--- config.mk ---
export PLATFORM = asap7
export DESIGN_NAME = tqvp_uart_rx
export DESIGN_NICKNAME = d
export VERILOG_FILES = /design/src/rtl/tqvp_uart_rx.sv
export SDC_FILE = /design/constraint.sdc
export NUM_CORES = 1
export LEC_CHECK = 0
export BUFFER_PORTS_ARGS = -buffer_cell BUFx2_ASAP7_75t_R
export CELL_PAD_IN_SITES_DETAIL_PLACEMENT = 1
export CELL_PAD_IN_SITES_GLOBAL_PLACEMENT = 2
export CORE_MARGIN = 1.2
export CORE_UTILIZATION = 35
export CORNER = TC
export CTS_CLUSTER_DIAMETER = 15
export DETAILED_ROUTE_END_ITERATION = 8
export GPL_TIMING_DRIVEN = 0
export PLACE_DENSITY_LB_ADDON = 0.2
export SLEW_MARGIN = 25
export SYNTH_ARGS = -nofsm -noshare
export SYNTH_HDL_FRONTEND = slang
export SYNTH_SLANG_ARGS = --single-unit
--- constraint.sdc ---
# times in ps, capacitances in fF
create_clock -name clk -period 395 [get_ports clk]
set_input_delay 0 -clock clk [delete_from_list [all_inputs] [get_ports clk]]
set_output_delay 0 -clock clk [all_outputs]
set_load 3 [all_outputs]
--- src/rtl/tqvp_uart_rx.sv ---
// 8N1 UART receiver with a runtime baud divider, mid-bit sampling and a
// one-entry receive buffer carrying valid, overrun and framing-error flags.
module tqvp_uart_rx #(
    parameter int COUNT_REG_LEN = 13,
    parameter int PAYLOAD_BITS  = 8
) (
    input  logic                     clk,
    input  logic                     rst,
    input  logic                     uart_rxd,
    input  logic [COUNT_REG_LEN-1:0] baud_divider,
    input  logic                     rx_read,
    input  logic                     err_clear,
    output logic [PAYLOAD_BITS-1:0]  rx_data,
    output logic                     rx_valid,
    output logic                     rx_busy,
    output logic                     overrun,
    output logic                     frame_err,
    output logic                     rx_irq
);

    localparam int BIT_W = (PAYLOAD_BITS > 1) ? $clog2(PAYLOAD_BITS) : 1;
    localparam logic [BIT_W-1:0]         LAST_BIT = BIT_W'(PAYLOAD_BITS - 1);
    localparam logic [COUNT_REG_LEN-1:0] CNT_ONE  = COUNT_REG_LEN'(1);

    typedef enum logic [2:0] {
        S_IDLE,
        S_START,
        S_DATA,
        S_STOP,
        S_BREAK
    } state_t;

    state_t                   r_state, w_state_nxt;
    logic                     r_rxd_meta, r_rxd_s;
    logic [COUNT_REG_LEN-1:0] r_cnt, w_cnt_nxt, w_target;
    logic [BIT_W-1:0]         r_bit_idx, w_bit_idx_nxt;
    logic [PAYLOAD_BITS-1:0]  r_shift, w_shift_nxt;
    logic [PAYLOAD_BITS-1:0]  r_data;
    logic                     r_valid, r_overrun, r_frame_err;
    logic                     w_hit, w_deliver, w_stop_bad, w_accept, w_ovr_set;

    // Both synchroniser flops reset high so reset never looks like a start edge.
    always_ff @(posedge clk) begin
        if (rst) begin
            r_rxd_meta <= 1'b1;
            r_rxd_s    <= 1'b1;
        end else begin
            r_rxd_meta <= uart_rxd;
            r_rxd_s    <= r_rxd_meta;
        end
    end

    // START waits half a bit to land in the middle of the start bit; every
    // later sample is a full bit period after the previous one.
    always_comb begin
        if (r_state == S_START) w_target = baud_divider >> 1;
        else                    w_target = baud_divider - CNT_ONE;
    end

    assign w_hit = (r_cnt == w_target);

    always_ff @(posedge clk) begin
        if (rst) begin
            r_state   <= S_IDLE;
            r_cnt     <= '0;
            r_bit_idx <= '0;
            r_shift   <= '0;
        end else begin
            r_state   <= w_state_nxt;
            r_cnt     <= w_cnt_nxt;
            r_bit_idx <= w_bit_idx_nxt;
            r_shift   <= w_shift_nxt;
        end
    end

    always_comb begin
        w_state_nxt   = r_state;
        w_cnt_nxt     = r_cnt;
        w_bit_idx_nxt = r_bit_idx;
        w_shift_nxt   = r_shift;
        w_deliver     = 1'b0;
        w_stop_bad    = 1'b0;
        case (r_state)
            S_IDLE: begin
                w_cnt_nxt     = '0;
                w_bit_idx_nxt = '0;
                if (!r_rxd_s) w_state_nxt = S_START;
            end
            S_START: begin
                if (w_hit) begin
                    w_cnt_nxt     = '0;
                    w_bit_idx_nxt = '0;
                    w_state_nxt   = r_rxd_s ? S_IDLE : S_DATA;
                end else begin
                    w_cnt_nxt = r_cnt + CNT_ONE;
                end
            end
            S_DATA: begin
                if (w_hit) begin
                    w_cnt_nxt   = '0;
                    w_shift_nxt = {r_rxd_s, r_shift[PAYLOAD_BITS-1:1]};
                    if (r_bit_idx == LAST_BIT) w_state_nxt = S_STOP;
                    else                       w_bit_idx_nxt = r_bit_idx + 1'b1;
                end else begin
                    w_cnt_nxt = r_cnt + CNT_ONE;
                end
            end
            S_STOP: begin
                if (w_hit) begin
                    w_cnt_nxt = '0;
                    w_deliver = 1'b1;
                    if (r_rxd_s) begin
                        w_state_nxt = S_IDLE;
                    end else begin
                        w_stop_bad  = 1'b1;
                        w_state_nxt = S_BREAK;
                    end
                end else begin
                    w_cnt_nxt = r_cnt + CNT_ONE;
                end
            end
            S_BREAK: begin
                // A line held low must go high again before a new frame counts.
                w_cnt_nxt = '0;
                if (r_rxd_s) w_state_nxt = S_IDLE;
            end
            default: begin
                w_state_nxt = S_IDLE;
                w_cnt_nxt   = '0;
            end
        endcase
    end

    // A read in the delivery cycle frees the slot for the incoming byte.
    assign w_accept  = w_deliver & (~r_valid | rx_read);
    assign w_ovr_set = w_deliver & r_valid & ~rx_read;

    always_ff @(posedge clk) begin
        if (rst) begin
            r_data      <= '0;
            r_valid     <= 1'b0;
            r_overrun   <= 1'b0;
            r_frame_err <= 1'b0;
        end else begin
            if (w_accept) begin
                r_data  <= r_shift;
                r_valid <= 1'b1;
            end else if (rx_read) begin
                r_valid <= 1'b0;
            end
            r_overrun   <= (r_overrun   & ~err_clear) | w_ovr_set;
            r_frame_err <= (r_frame_err & ~err_clear) | w_stop_bad;
        end
    end

    assign rx_data   = r_data;
    assign rx_valid  = r_valid;
    assign rx_busy   = (r_state != S_IDLE);
    assign overrun   = r_overrun;
    assign frame_err = r_frame_err;
    assign rx_irq    = r_valid | r_overrun | r_frame_err;

endmodule
[After elaboration in Yosys (flattened, before gate mapping)]
Index checks and enable logic that the tools add are counted.
Storage, ports and cells
  register bits after elaboration: 40
  input bits: 18
  output and inout bits: 13
  word-level logic and storage cells: 70
Operators by class
  $add $sub $neg: 3
  eq/ne operators: 13
  mux-type cells: 21
  bitwise operators: 14
  reductions and logical operators: 9
Operator list (number)
  3-bit 2-to-1 mux: 10
  3-bit one-hot mux with 5 select lines: 1
  2-bit != test (second input constant): 7
  13-bit by 1-bit adder with 13-bit output (second input constant): 1
  13-bit equality test: 1
  13-bit 2-to-1 mux: 1
  13-bit by 1-bit subtractor with 13-bit output (second input constant): 1
  3-bit one-hot mux with 3 select lines: 1
  1-bit 2-to-1 mux: 7
  3-bit by 2-bit equality test with 1-bit output (second input constant): 2
  3-bit equality test (second input constant): 2
  6-bit AND reduction: 1
  3-bit nonzero test: 2
  3-bit OR reduction: 2
  1-bit AND: 5
  1-bit OR: 5
  1-bit NOT: 4
  4-bit AND reduction: 1
  3-bit by 1-bit adder with 3-bit output (second input constant): 1
  3-bit by 1-bit equality test with 1-bit output (second input constant): 1
  3-bit logical NOT: 1
  2-bit 2-to-1 mux: 1
  2-bit AND reduction: 1
  2-bit nonzero test: 1

[Logic depth before layout (Yosys ltp)]
Gate-level depths: netlist of the first run.
  depth in word-level cells: 8
  mapped depth: 13
  depth with buffers taken out: 9

[Least setup slack after synthesis of the first run]
OpenSTA, ideal clock, no wires.
  path type: flip-flop to flip-flop
  start point: register r_state[1]
  end point: register r_data[4], in the netlist rx_data[4]
  arrival: 387.4 ps
  required time: 374.9 ps
  setup slack: -12.6 ps
  stages on the path, launching flop included: 13
  clock period less this slack: 407.6 ps
  cell sequence: DFFHQNx1 NAND2x1 NOR2x1 BUFx4 AO21x1 XNOR2x2 AND5x1 NAND3x1 OR5x1 BUFx3 BUFx6f NAND2x1 OA211x2
On the way
  word-level cells in the longest chain between the ends: 6
  elaborated cells between the ends (all ways): 7
Ends and longest elaborated chain
  start, declared: RTL line 33  | state_t r_state, w_state_nxt;
  start signal, assigned: RTL line 69  | r_state <= w_state_nxt;
  3-bit by 1-bit equality test with 1-bit output: RTL line 56  | if (r_state == S_START) w_target = baud_divider >> 1;
  13-bit 2-to-1 mux: RTL line 56
  13-bit equality test: RTL line 60  | assign w_hit = (r_cnt == w_target);
  1-bit 2-to-1 mux: RTL line 109  | if (w_hit) begin
  1-bit 2-to-1 mux (*): RTL line 83  | case (r_state)
  1-bit AND (*): RTL line 135  | assign w_accept = w_deliver & (~r_valid | rx_read);
  end signal, assigned: RTL line 146  | r_data <= r_shift;
  end, declared: RTL line 38  | logic [PAYLOAD_BITS-1:0] r_data;
Every way passes the cells marked *; elsewhere a longest branch is shown, timed or not.
A chain may end at the register's enable or synchronous reset.

[Final worst setup path of the first run]
  start point: register r_state[1]
  end point: register r_cnt[3]
On the way
  word-level cells in the longest chain between the ends: 4
  elaborated cells between the ends (all ways): 8
Ends and longest elaborated chain
  3-bit by 1-bit equality test with 1-bit output or 3-bit by 2-bit equality test with 1-bit output (tied branches): RTL line 56, 83
  13-bit 2-to-1 mux or 3-bit OR reduction (tied branches)
  13-bit equality test or 1-bit NOT (tied branches)
  3-bit OR reduction (no source line) (*)
  end signal, assigned: RTL line 70  | r_cnt <= w_cnt_nxt;
  end, declared: RTL line 35  | logic [COUNT_REG_LEN-1:0] r_cnt, w_cnt_nxt, w_target;
Marks and branches as above.

==> metrics.cfg, run 1 <==
[cells_and_area]
nets = 367
fin_util_pct = 45.8
drive_gt1_share_pct = 48.3
fin_cells = 424
n_antenna_cell = 0
syn2layout_area_growth_pct = 27.7

[logic_synthesis]
syn-cell-area_sq_um = 36.4
synth_most_common_cell = DFFHQNx1
synth-seq-area-share_pct = 32.1
synth_top_area_share_pct = 32.1
synth_common_cells = DFFHQNx1 (40), INVx1 (35), NAND2x1 (30)
ys_types = 34
yosysWarnings = 1
synthTopCellsByArea = DFFHQNx1 (32%), NAND2x1 (7.2%), OA211x2 (7.1%)
ys.flop_type = DFFHQNx1
async_flop_share_pct = 0
syn_inst = 284
synth_top_cell_by_area = DFFHQNx1
syn_area_per_cell_sq_um = 0.128
syn_nets = 302
yosys_register_bits = 40

[routing]
drc = 0
drt_wl_total_um = 700
drt_first_iter_violations = 36
detail-route-antenna-nets = 0
wire_per_inst_um = 1.65
via_per_inst = 6.05
vias = 2567
drtPass1Iterations = 4

[power_and_ir_drop]
power.density_mw_per_mm2 = 5590
power_leakage_uw = 0.0500
peakVddDrop_mv = 2.83

[die]
ios = 31
initial_utilization_pct = 35.9
rows = 37
fp.coreArea_sq_um = 101
die_w_um = 12.6
dieArea_sq_um = 159
fp.dieH_um = 12.6

[global_routing]
grt_max_degree = 14
overflow = 0
grt_use_total_pct = 5.50
grt_pass1_wl_um = 1180
grt_pass1_vias = 2639

[sta]
final_max_slew_viol_count = 0
hold_slack_ps = 4.83
tns_ps = -88.6
fmax_mhz = 2490
fin_ws_ps = -6.77
setup_violations = 21
fin_crit_ps = 402
skew_ps = 5.45
worstMarginPinSlew_ps = 61.9
maxSlewHeadroom_pct = 80.7
grt_setup_unrepaired = true
finalHoldViolCount = 0
period_share_pct = 102

[critical_path]
start_kind = register
critPathKind = register to register
worst-path-stages = 12
r2r-end = r_cnt[3]
cp_slowest_stage_delay_ps = 68
reg2reg_slack_ps = -7
worstSetupEndpoint = r_cnt[3]
rr_worst_depth = 12
path_cells = NAND2x2, NOR2x2, BUFx6f, OA21x2, XOR2x2, OA211x2, AND3x4, AO21x1, BUFx6f, NOR3x2, BUFx6f, AND3x4
critPathCaptureType = register
worst-path-buf-inv = 3
path_delay_family = simple AND/OR/NAND/NOR gates
r2r-start = r_state[1]
cp_data_required_time_ps = 439
worst_path_max_delay_cell = DFFHQNx1
crit_start = r_state[1]
path_max_fanout = 7
crit_top_cell = BUFx6f
crit_arrival_ps = 446

[placed_design]
dpl_worst_slack_ps = -28.7
dp_hpwl_um = 509
dp_cells = 387
portBuffers = 29
gp_congestion = 0.531

[flow_run]
cap_violations = 0

[cts]
clk_pin_slew_ps = 39
clk_latency_ps = 56
cts.path.max_buffers = 2
htree_levels = 2
cts_root_buf = BUFx2
cts_tree = done
numCtsBuffers = 5
clock-sinks = 40

[hold_path]
holdPathStages = 5
min_path_type = primary input to register

[status]
status = finished with violations
violations = setup timing

[cell usage in the layout, fill, tap and decap left out, drive strengths merged, types with 2 or more instances in the layout]
| master | instances |
|---|---|
| NAND2 | 30 |
| XOR2 | 10 |
| OAI21 | 6 |
| OR3 | 17 |
| AND4 | 7 |
| OA211 | 22 |
| XNOR2 | 9 |
| NAND3 | 2 |
| NOR2 | 9 |
| OA21 | 13 |
| AND2 | 8 |
| OR2 | 8 |
| AND3 | 21 |
| AND5 | 5 |
| AOI21 | 3 |
| INV | 35 |
| BUF | 83 |
| DFFHQN | 40 |
| AO21 | 12 |
| OR5 | 5 |
[sequential cells by signal, indices dropped and copies added (netlist names)]
name,flops
frame_err,1
overrun,1
r_bit_idx,3
r_cnt,13
r_rxd_meta,1
r_rxd_s,1
r_shift,8
r_state,3
rx_data,8
rx_valid,1
[worst min-delay path by stage]
stage / startpoint / end / slack, ps
global placement: uart_rxd / r_rxd_meta / 28
global route: rx_read / rx_valid / 3
finish: rx_read / rx_valid / 5
CTS: rx_read / rx_valid / 4
detailed placement: uart_rxd / r_rxd_meta / 28
floorplan: uart_rxd / r_rxd_meta / 10
[routing by layer]
layer  routed length, um  vias to the layer above  GRT usage [%]  part of all wire, %
M1                     -                     1096              -                    -
M2                   294                     1399           11.8                   42
M3                   357                       62           11.7                   51
M4                    33                       10           1.57                  4.7
M5                    14                        0           1.57                  2.0
M6                     0                        0              0                    0
M7                     0                        -              0                    0
[cell families after synthesis]
group / share of synthesized area, %
simple gates: 31.9
compound gates: 17.7
buf+inv: 9.86
flops: 32.1
xor+xnor: 8.53
[report_power, final]
part / leakage, uW / switching, uW / internal (uW)
Sequential: 0.00875 / 0.471 / 119
Clock: 0.00191 / 42.4 / 67.5
Combinational: 0.0393 / 13.6 / 16.8
Total: 0.0500 / 56.4 / 203
[final cells by class]
type	count	area, sq um
fillers	661	55.0
repair buffers	58	5.02
multi-input cells	192	22.2
well taps	74	2.16
flip-flops and latches	40	11.7
plain buffers	17	2.49
clock buffers	8	1.36
inverters	35	1.53
[worst register-to-register path: cells and delay by family, from the launching register on]
kind                      cells  stage delay [ps]
AOI/OAI and AO/OA             3               89
xor gates and xnor gates      1               25
buffers and inverters         3               75
DFF                           1               68
and+or+nand+nor               5              134
[timing repair]
| item | 4_1_cts | 5_1_grt |
|---|---|---|
| hold buffers | 11 | 0 |
| cloned | 3 | 1 |
| resized for setup | 11 | 16 |
| pin swaps | 17 | 15 |
| setup endpoints to repair | 38 | 30 |
| setup buffers | 10 | 4 |
| endpoints found under the hold margin | 7 | 0 |
[through the flow]
stage | power [uW] | cell area (sq um)
after global routing | 267 | 46.5
after global placement | 152 | 41.1
after floorplan | 145 | 36.8
after detailed placement | 152 | 41.1
final | 260 | 46.5
after CTS | 261 | 45.2
(Power assumes the default switching activity.)
==> inputs of run 2 (changes only) <==
GPL_TIMING_DRIVEN = not set   (was 0)
MAX_ROUTING_LAYER = M5   (was not set)
==> metrics.cfg, run 2 (synthesis gave the netlist of run 1 again) <==
[sta]
grt_setup_unrepaired = true
worstMarginPinSlew_ps = 150
maxSlewHeadroom_pct = 53.2
skew_ps = 7.76
fin_ws_ps = 10.3
setup_violations = 0
fmax_mhz = 2600
period_share_pct = 97.4
fin_crit_ps = 385
final_max_slew_viol_count = 0
finalHoldViolCount = 0

[cells_and_area]
syn2layout_area_growth_pct = 18.5
top_register = r_cnt
layout_common_cells = BUFx2 (44), DFFHQNx1 (40), INVx1 (35)
fin_cells = 414
fin_util_pct = 42.5
stdcell_area_sq_um = 43.1
final_common_cell = BUFx2
n_antenna_cell = 0
largest_reg_flops = 13
drive_gt1_share_pct = 45.0
nets = 357

[routing]
vias = 2490
wl_m2_um = 296
drt_first_iter_violations = 31
dr_wl_m3_um = 326
m4WireLength_um = 22
detail-route-antenna-nets = 0
drt_wl_total_um = 658
wire_per_inst_um = 1.59
drtPass1Iterations = 3
via_per_inst = 6.01
drc = 0

[cts]
cts_root_buf = BUFx2
cts.path.max_buffers = 2
cts_tree = done
clk_pin_slew_ps = 46
htree_levels = 2
numCtsBuffers = 5
clock-sinks = 40
clk_latency_ps = 58

[power_and_ir_drop]
swShare_pct = 24.9
power.density_mw_per_mm2 = 5420
clockPowerShare_pct = 36.6
p_sw_uw = 58.2
p_int_uw = 176
power_uw = 234
comb_power_share_pct = 12.3
peakVddDrop_mv = 1.74
seqPwrFrac_pct = 51.1
power_leakage_uw = 0.0418

[global_routing]
grt_pass1_vias = 2550
grt_use_total_pct = 6.76
grt_pass1_wl_um = 1120
grt_max_degree = 27
overflow = 0

[critical_path]
cp_slowest_stage_delay_ps = 64
worst_path_max_delay_cell = DFFHQNx1
crit_arrival_ps = 427
path_max_fanout = 7
start_kind = register
path_cells = NAND2x1, BUFx3, OA211x2, AO21x1, XNOR2x2, AND5x2, AND3x2, AO21x2, AND5x1, OA21x2
critPathCaptureType = register
critPathKind = register to register
cp_data_required_time_ps = 438

[status]
status = finished clean

[placed_design]
dp_hpwl_um = 498
dp_cells = 395
placed_area_sq_um = 41.2
portBuffers = 30
dpl_worst_slack_ps = -6.84
gp_congestion = 0.558

[die]
dieArea_sq_um = 159
fp.coreArea_sq_um = 101
rows = 37
initial_utilization_pct = 35.9
die_w_um = 12.6
fp.dieH_um = 12.6
ios = 31

[hold_path]
min_path_type = primary input to register

[flow_run]
cap_violations = 0

run 2: path summary, 6_finish.rpt:
path	from	to	slack [ps]	cells past startpoint
setup / recovery	r_state[2]	r_bit_idx[2]	10	10
hold / removal	rst	r_cnt[10]	7	4
setup reg to reg	r_state[2]	r_bit_idx[2]	10	10
hold reg to reg	r_rxd_meta	r_rxd_s	46	1
run 2: area by class of cell:
cell class / instances / area [sq um]
Multi-Input combinational cell: 193 / 21.5
Fill cell: 653 / 58.3
Clock buffer: 6 / 0.802
Sequential cell: 40 / 11.7
Tap cell: 74 / 2.16
Timing Repair Buffer: 64 / 5.26
Clock inverter: 2 / 0.190
Inverter: 35 / 1.53
run 2: metrics by stage:
step	TNS, ps	hold WS, ps
2_1_floorplan	0	10.1
3_3_place_gp	-3.63	27.3
3_5_place_dp	-59.3	26.8
4_1_cts	0	0.608
5_1_grt	-4.44	5.11
6_report	0	6.80
run 2: power by group through the flow:
stage	combinational, uW	clock (uW)	sequential (uW)
after floorplan	19.7	0	125
after global placement	27.4	0	125
after detailed placement	27.4	0	125
after CTS	28.8	87.1	119
after global routing	30.4	91.2	119
final	28.8	85.6	119
run 2: critical path: cells and delay by family (launching register included):
kind	cells	cell delay, ps
and+or+nand+nor	4	136
AOI/OAI and AO/OA	4	115
DFF	1	64
xor gates and xnor gates	1	29
buffers and inverters	1	26
run 2: routing by layer:
layer	vias up	GRT usage (%)	share of wire [%]
M7	-	-	0
M6	0	-	0
M5	0	1.42	2.0
M4	12	1.15	3.3
M3	61	10.9	50
M2	1338	11.6	45
M1	1079	-	-
run 2: what timing repair did:
item                                    in CTS  in global routing
hold buffers                                 8                  1
endpoints found under the setup margin       9                  7
hold endpoints to repair                    13                  1
setup buffers                                0                  1
pin swaps                                    1                  0
gates resized for setup                      1                  1
cloned                                       1                  0
==> inputs of run 3 (changes only) <==
ABC_AREA = 1   (was not set)
==> metrics.cfg, run 3 <==
[status]
status = finished clean

[sta]
setup_violations = 0
grt_setup_unrepaired = true
fin_crit_ps = 378
finalHoldViolCount = 0
final_max_slew_viol_count = 0
skew_ps = 3.69
worstMarginPinSlew_ps = 144
maxSlewHeadroom_pct = 55.0
tns_ps = 0
fmax_mhz = 2640
period_share_pct = 95.8

[global_routing]
grt_pass1_vias = 2897
grt_pass1_wl_um = 1340
overflow = 0
grt_use_total_pct = 6.78
grt_max_degree = 25

[cts]
cts_root_buf = BUFx4
htree_levels = 2
clock-sinks = 40
numCtsBuffers = 5
clk_pin_slew_ps = 25
cts_tree = done
cts.path.max_buffers = 2
clk_latency_ps = 58

[power_and_ir_drop]
peakVddDrop_mv = 2.43
power_leakage_uw = 0.0457
power.density_mw_per_mm2 = 9190

[critical_path]
worst_path_max_delay_cell = DFFHQNx2
path_cells = NAND2x2, NOR2x2, BUFx6f, BUFx3, AOI21x1, OAI21x1, NAND2x1, NOR2x1, NAND2x1, NOR2x2, NAND2x2, AOI21x1, OA21x2
worst-path-buf-inv = 2
path_max_fanout = 8
critPathCaptureType = register
critPathKind = register to register
cp_slowest_stage_delay_ps = 79
path_delay_family = simple AND/OR/NAND/NOR gates
crit_arrival_ps = 433
start_kind = register
cp_data_required_time_ps = 450

[cells_and_area]
n_antenna_cell = 0
largest_reg_flops = 13
nets = 446
multi_input_area_sq_um = 30.3
fillers = 835
drive_gt1_share_pct = 34.0
seqCellArea_sq_um = 11.7
layout_common_cells = INVx1 (61), DFFHQNx1 (38), BUFx2 (36)
top_register = r_cnt
final_common_cell = INVx1
syn2layout_area_growth_pct = 15.1
fin_cells = 511

[logic_synthesis]
synth-seq-area-share_pct = 25.3
syn_area_per_cell_sq_um = 0.122
yosysWarnings = 1
syn_nets = 394
ys_types = 28
synth_common_cells = INVx1 (62), DFFHQNx1 (40), NOR2x1 (38)
yosys_register_bits = 40
synth_most_common_cell = INVx1
syn_inst = 376
ys.flop_type = DFFHQNx1
synth_top_area_share_pct = 25.3
async_flop_share_pct = 0
synthTopCellsByArea = DFFHQNx1 (25%), AOI21x1 (8.9%), OAI21x1 (7.9%)
syn-cell-area_sq_um = 46.1
synth_top_cell_by_area = DFFHQNx1

[routing]
dr_wl_m3_um = 381
drt_wl_total_um = 788
detail-route-antenna-nets = 0
via_per_inst = 5.69
wl_m2_um = 368
drt_first_iter_violations = 55
drtPass1Iterations = 2
wire_per_inst_um = 1.54
vias = 2909
drc = 0
m4WireLength_um = 23

[die]
dieArea_sq_um = 192
fp.coreArea_sq_um = 126
rows = 41
initial_utilization_pct = 36.5
ios = 31
die_w_um = 13.9
fp.dieH_um = 13.9

[placed_design]
portBuffers = 30
dp_hpwl_um = 647
dp_cells = 487
gp_congestion = 0.558

[flow_run]
cap_violations = 0

[hold_path]
min_path_type = primary input to register

-- run 3: kinds of logic after synthesis --
group	count (synthesis)	share of synthesized area, %
AO/OA/AOI/OAI	88	21.5
flip-flops	40	25.3
buffers and inverters	78	9.84
XOR/XNOR	29	10.2
AND/OR/NAND/NOR	141	33.2
-- run 3: power by group --
group	internal [uW]	total [uW]	switching (uW)
combinational	119	278	160
sequential	128	135	6.53
clock	30.3	74.0	43.8
-- run 3: final timing paths --
path | start | endpoint | slack [ps] | cells past startpoint
hold / removal | err_clear | frame_err | 4 | 5
hold reg to reg | r_rxd_meta | r_rxd_s | 44 | 1
setup reg to reg | r_state[1] | r_shift[2] | 17 | 13
setup / recovery | r_state[1] | r_shift[2] | 17 | 13
-- run 3: cell type report --
class                      instances  share of cell area (%)
clock buffer                       6                    1.18
clock inverter                     2                   0.330
inverter                          63                    5.28
multi-input combinational        260                    57.2
sequential                        40                    22.1
tap                               82                    4.51
timing repair buffer              58                    9.46
-- run 3: worst register-to-register path, delay by kind of cell, from the launching register on --
kind / cells / stage delay (ps)
AOI/OAI and AO/OA: 4 / 76
and+or+nand+nor: 7 / 175
buffers and inverters: 2 / 48
DFF: 1 / 79
-- run 3: metal layers --
layer | up-vias | global-route usage, % | share of wire [%]
M1 | 1280 | - | -
M2 | 1563 | 12.5 | 47
M3 | 54 | 10.3 | 48
M4 | 12 | 1.16 | 2.9
M5 | 0 | 1.32 | 1.9
M6 | 0 | - | 0
M7 | - | - | 0
-- run 3: timing repair --
item,CTS,global route
setup endpoints to repair,0,27
hold buffers,6,0
hold endpoints to repair,14,0
setup buffers,0,8
gates resized for setup,0,11
-- run 3: metrics by stage --
stage               instance area (sq um)  utilization (%)  hold slack (ps)  setup slack [ps]  total power [uW]
floorplan                            46.1                -             10.1              8.05               361
global placement                     50.4             40.0             28.6              6.23               394
detailed placement                   50.4             40.0             28.3             0.443               396
CTS                                  51.6             40.9             2.64              2.19               468
global route                         53.0             42.0             2.41             -2.15               510
finish                               53.0             42.0             3.79              16.8               487
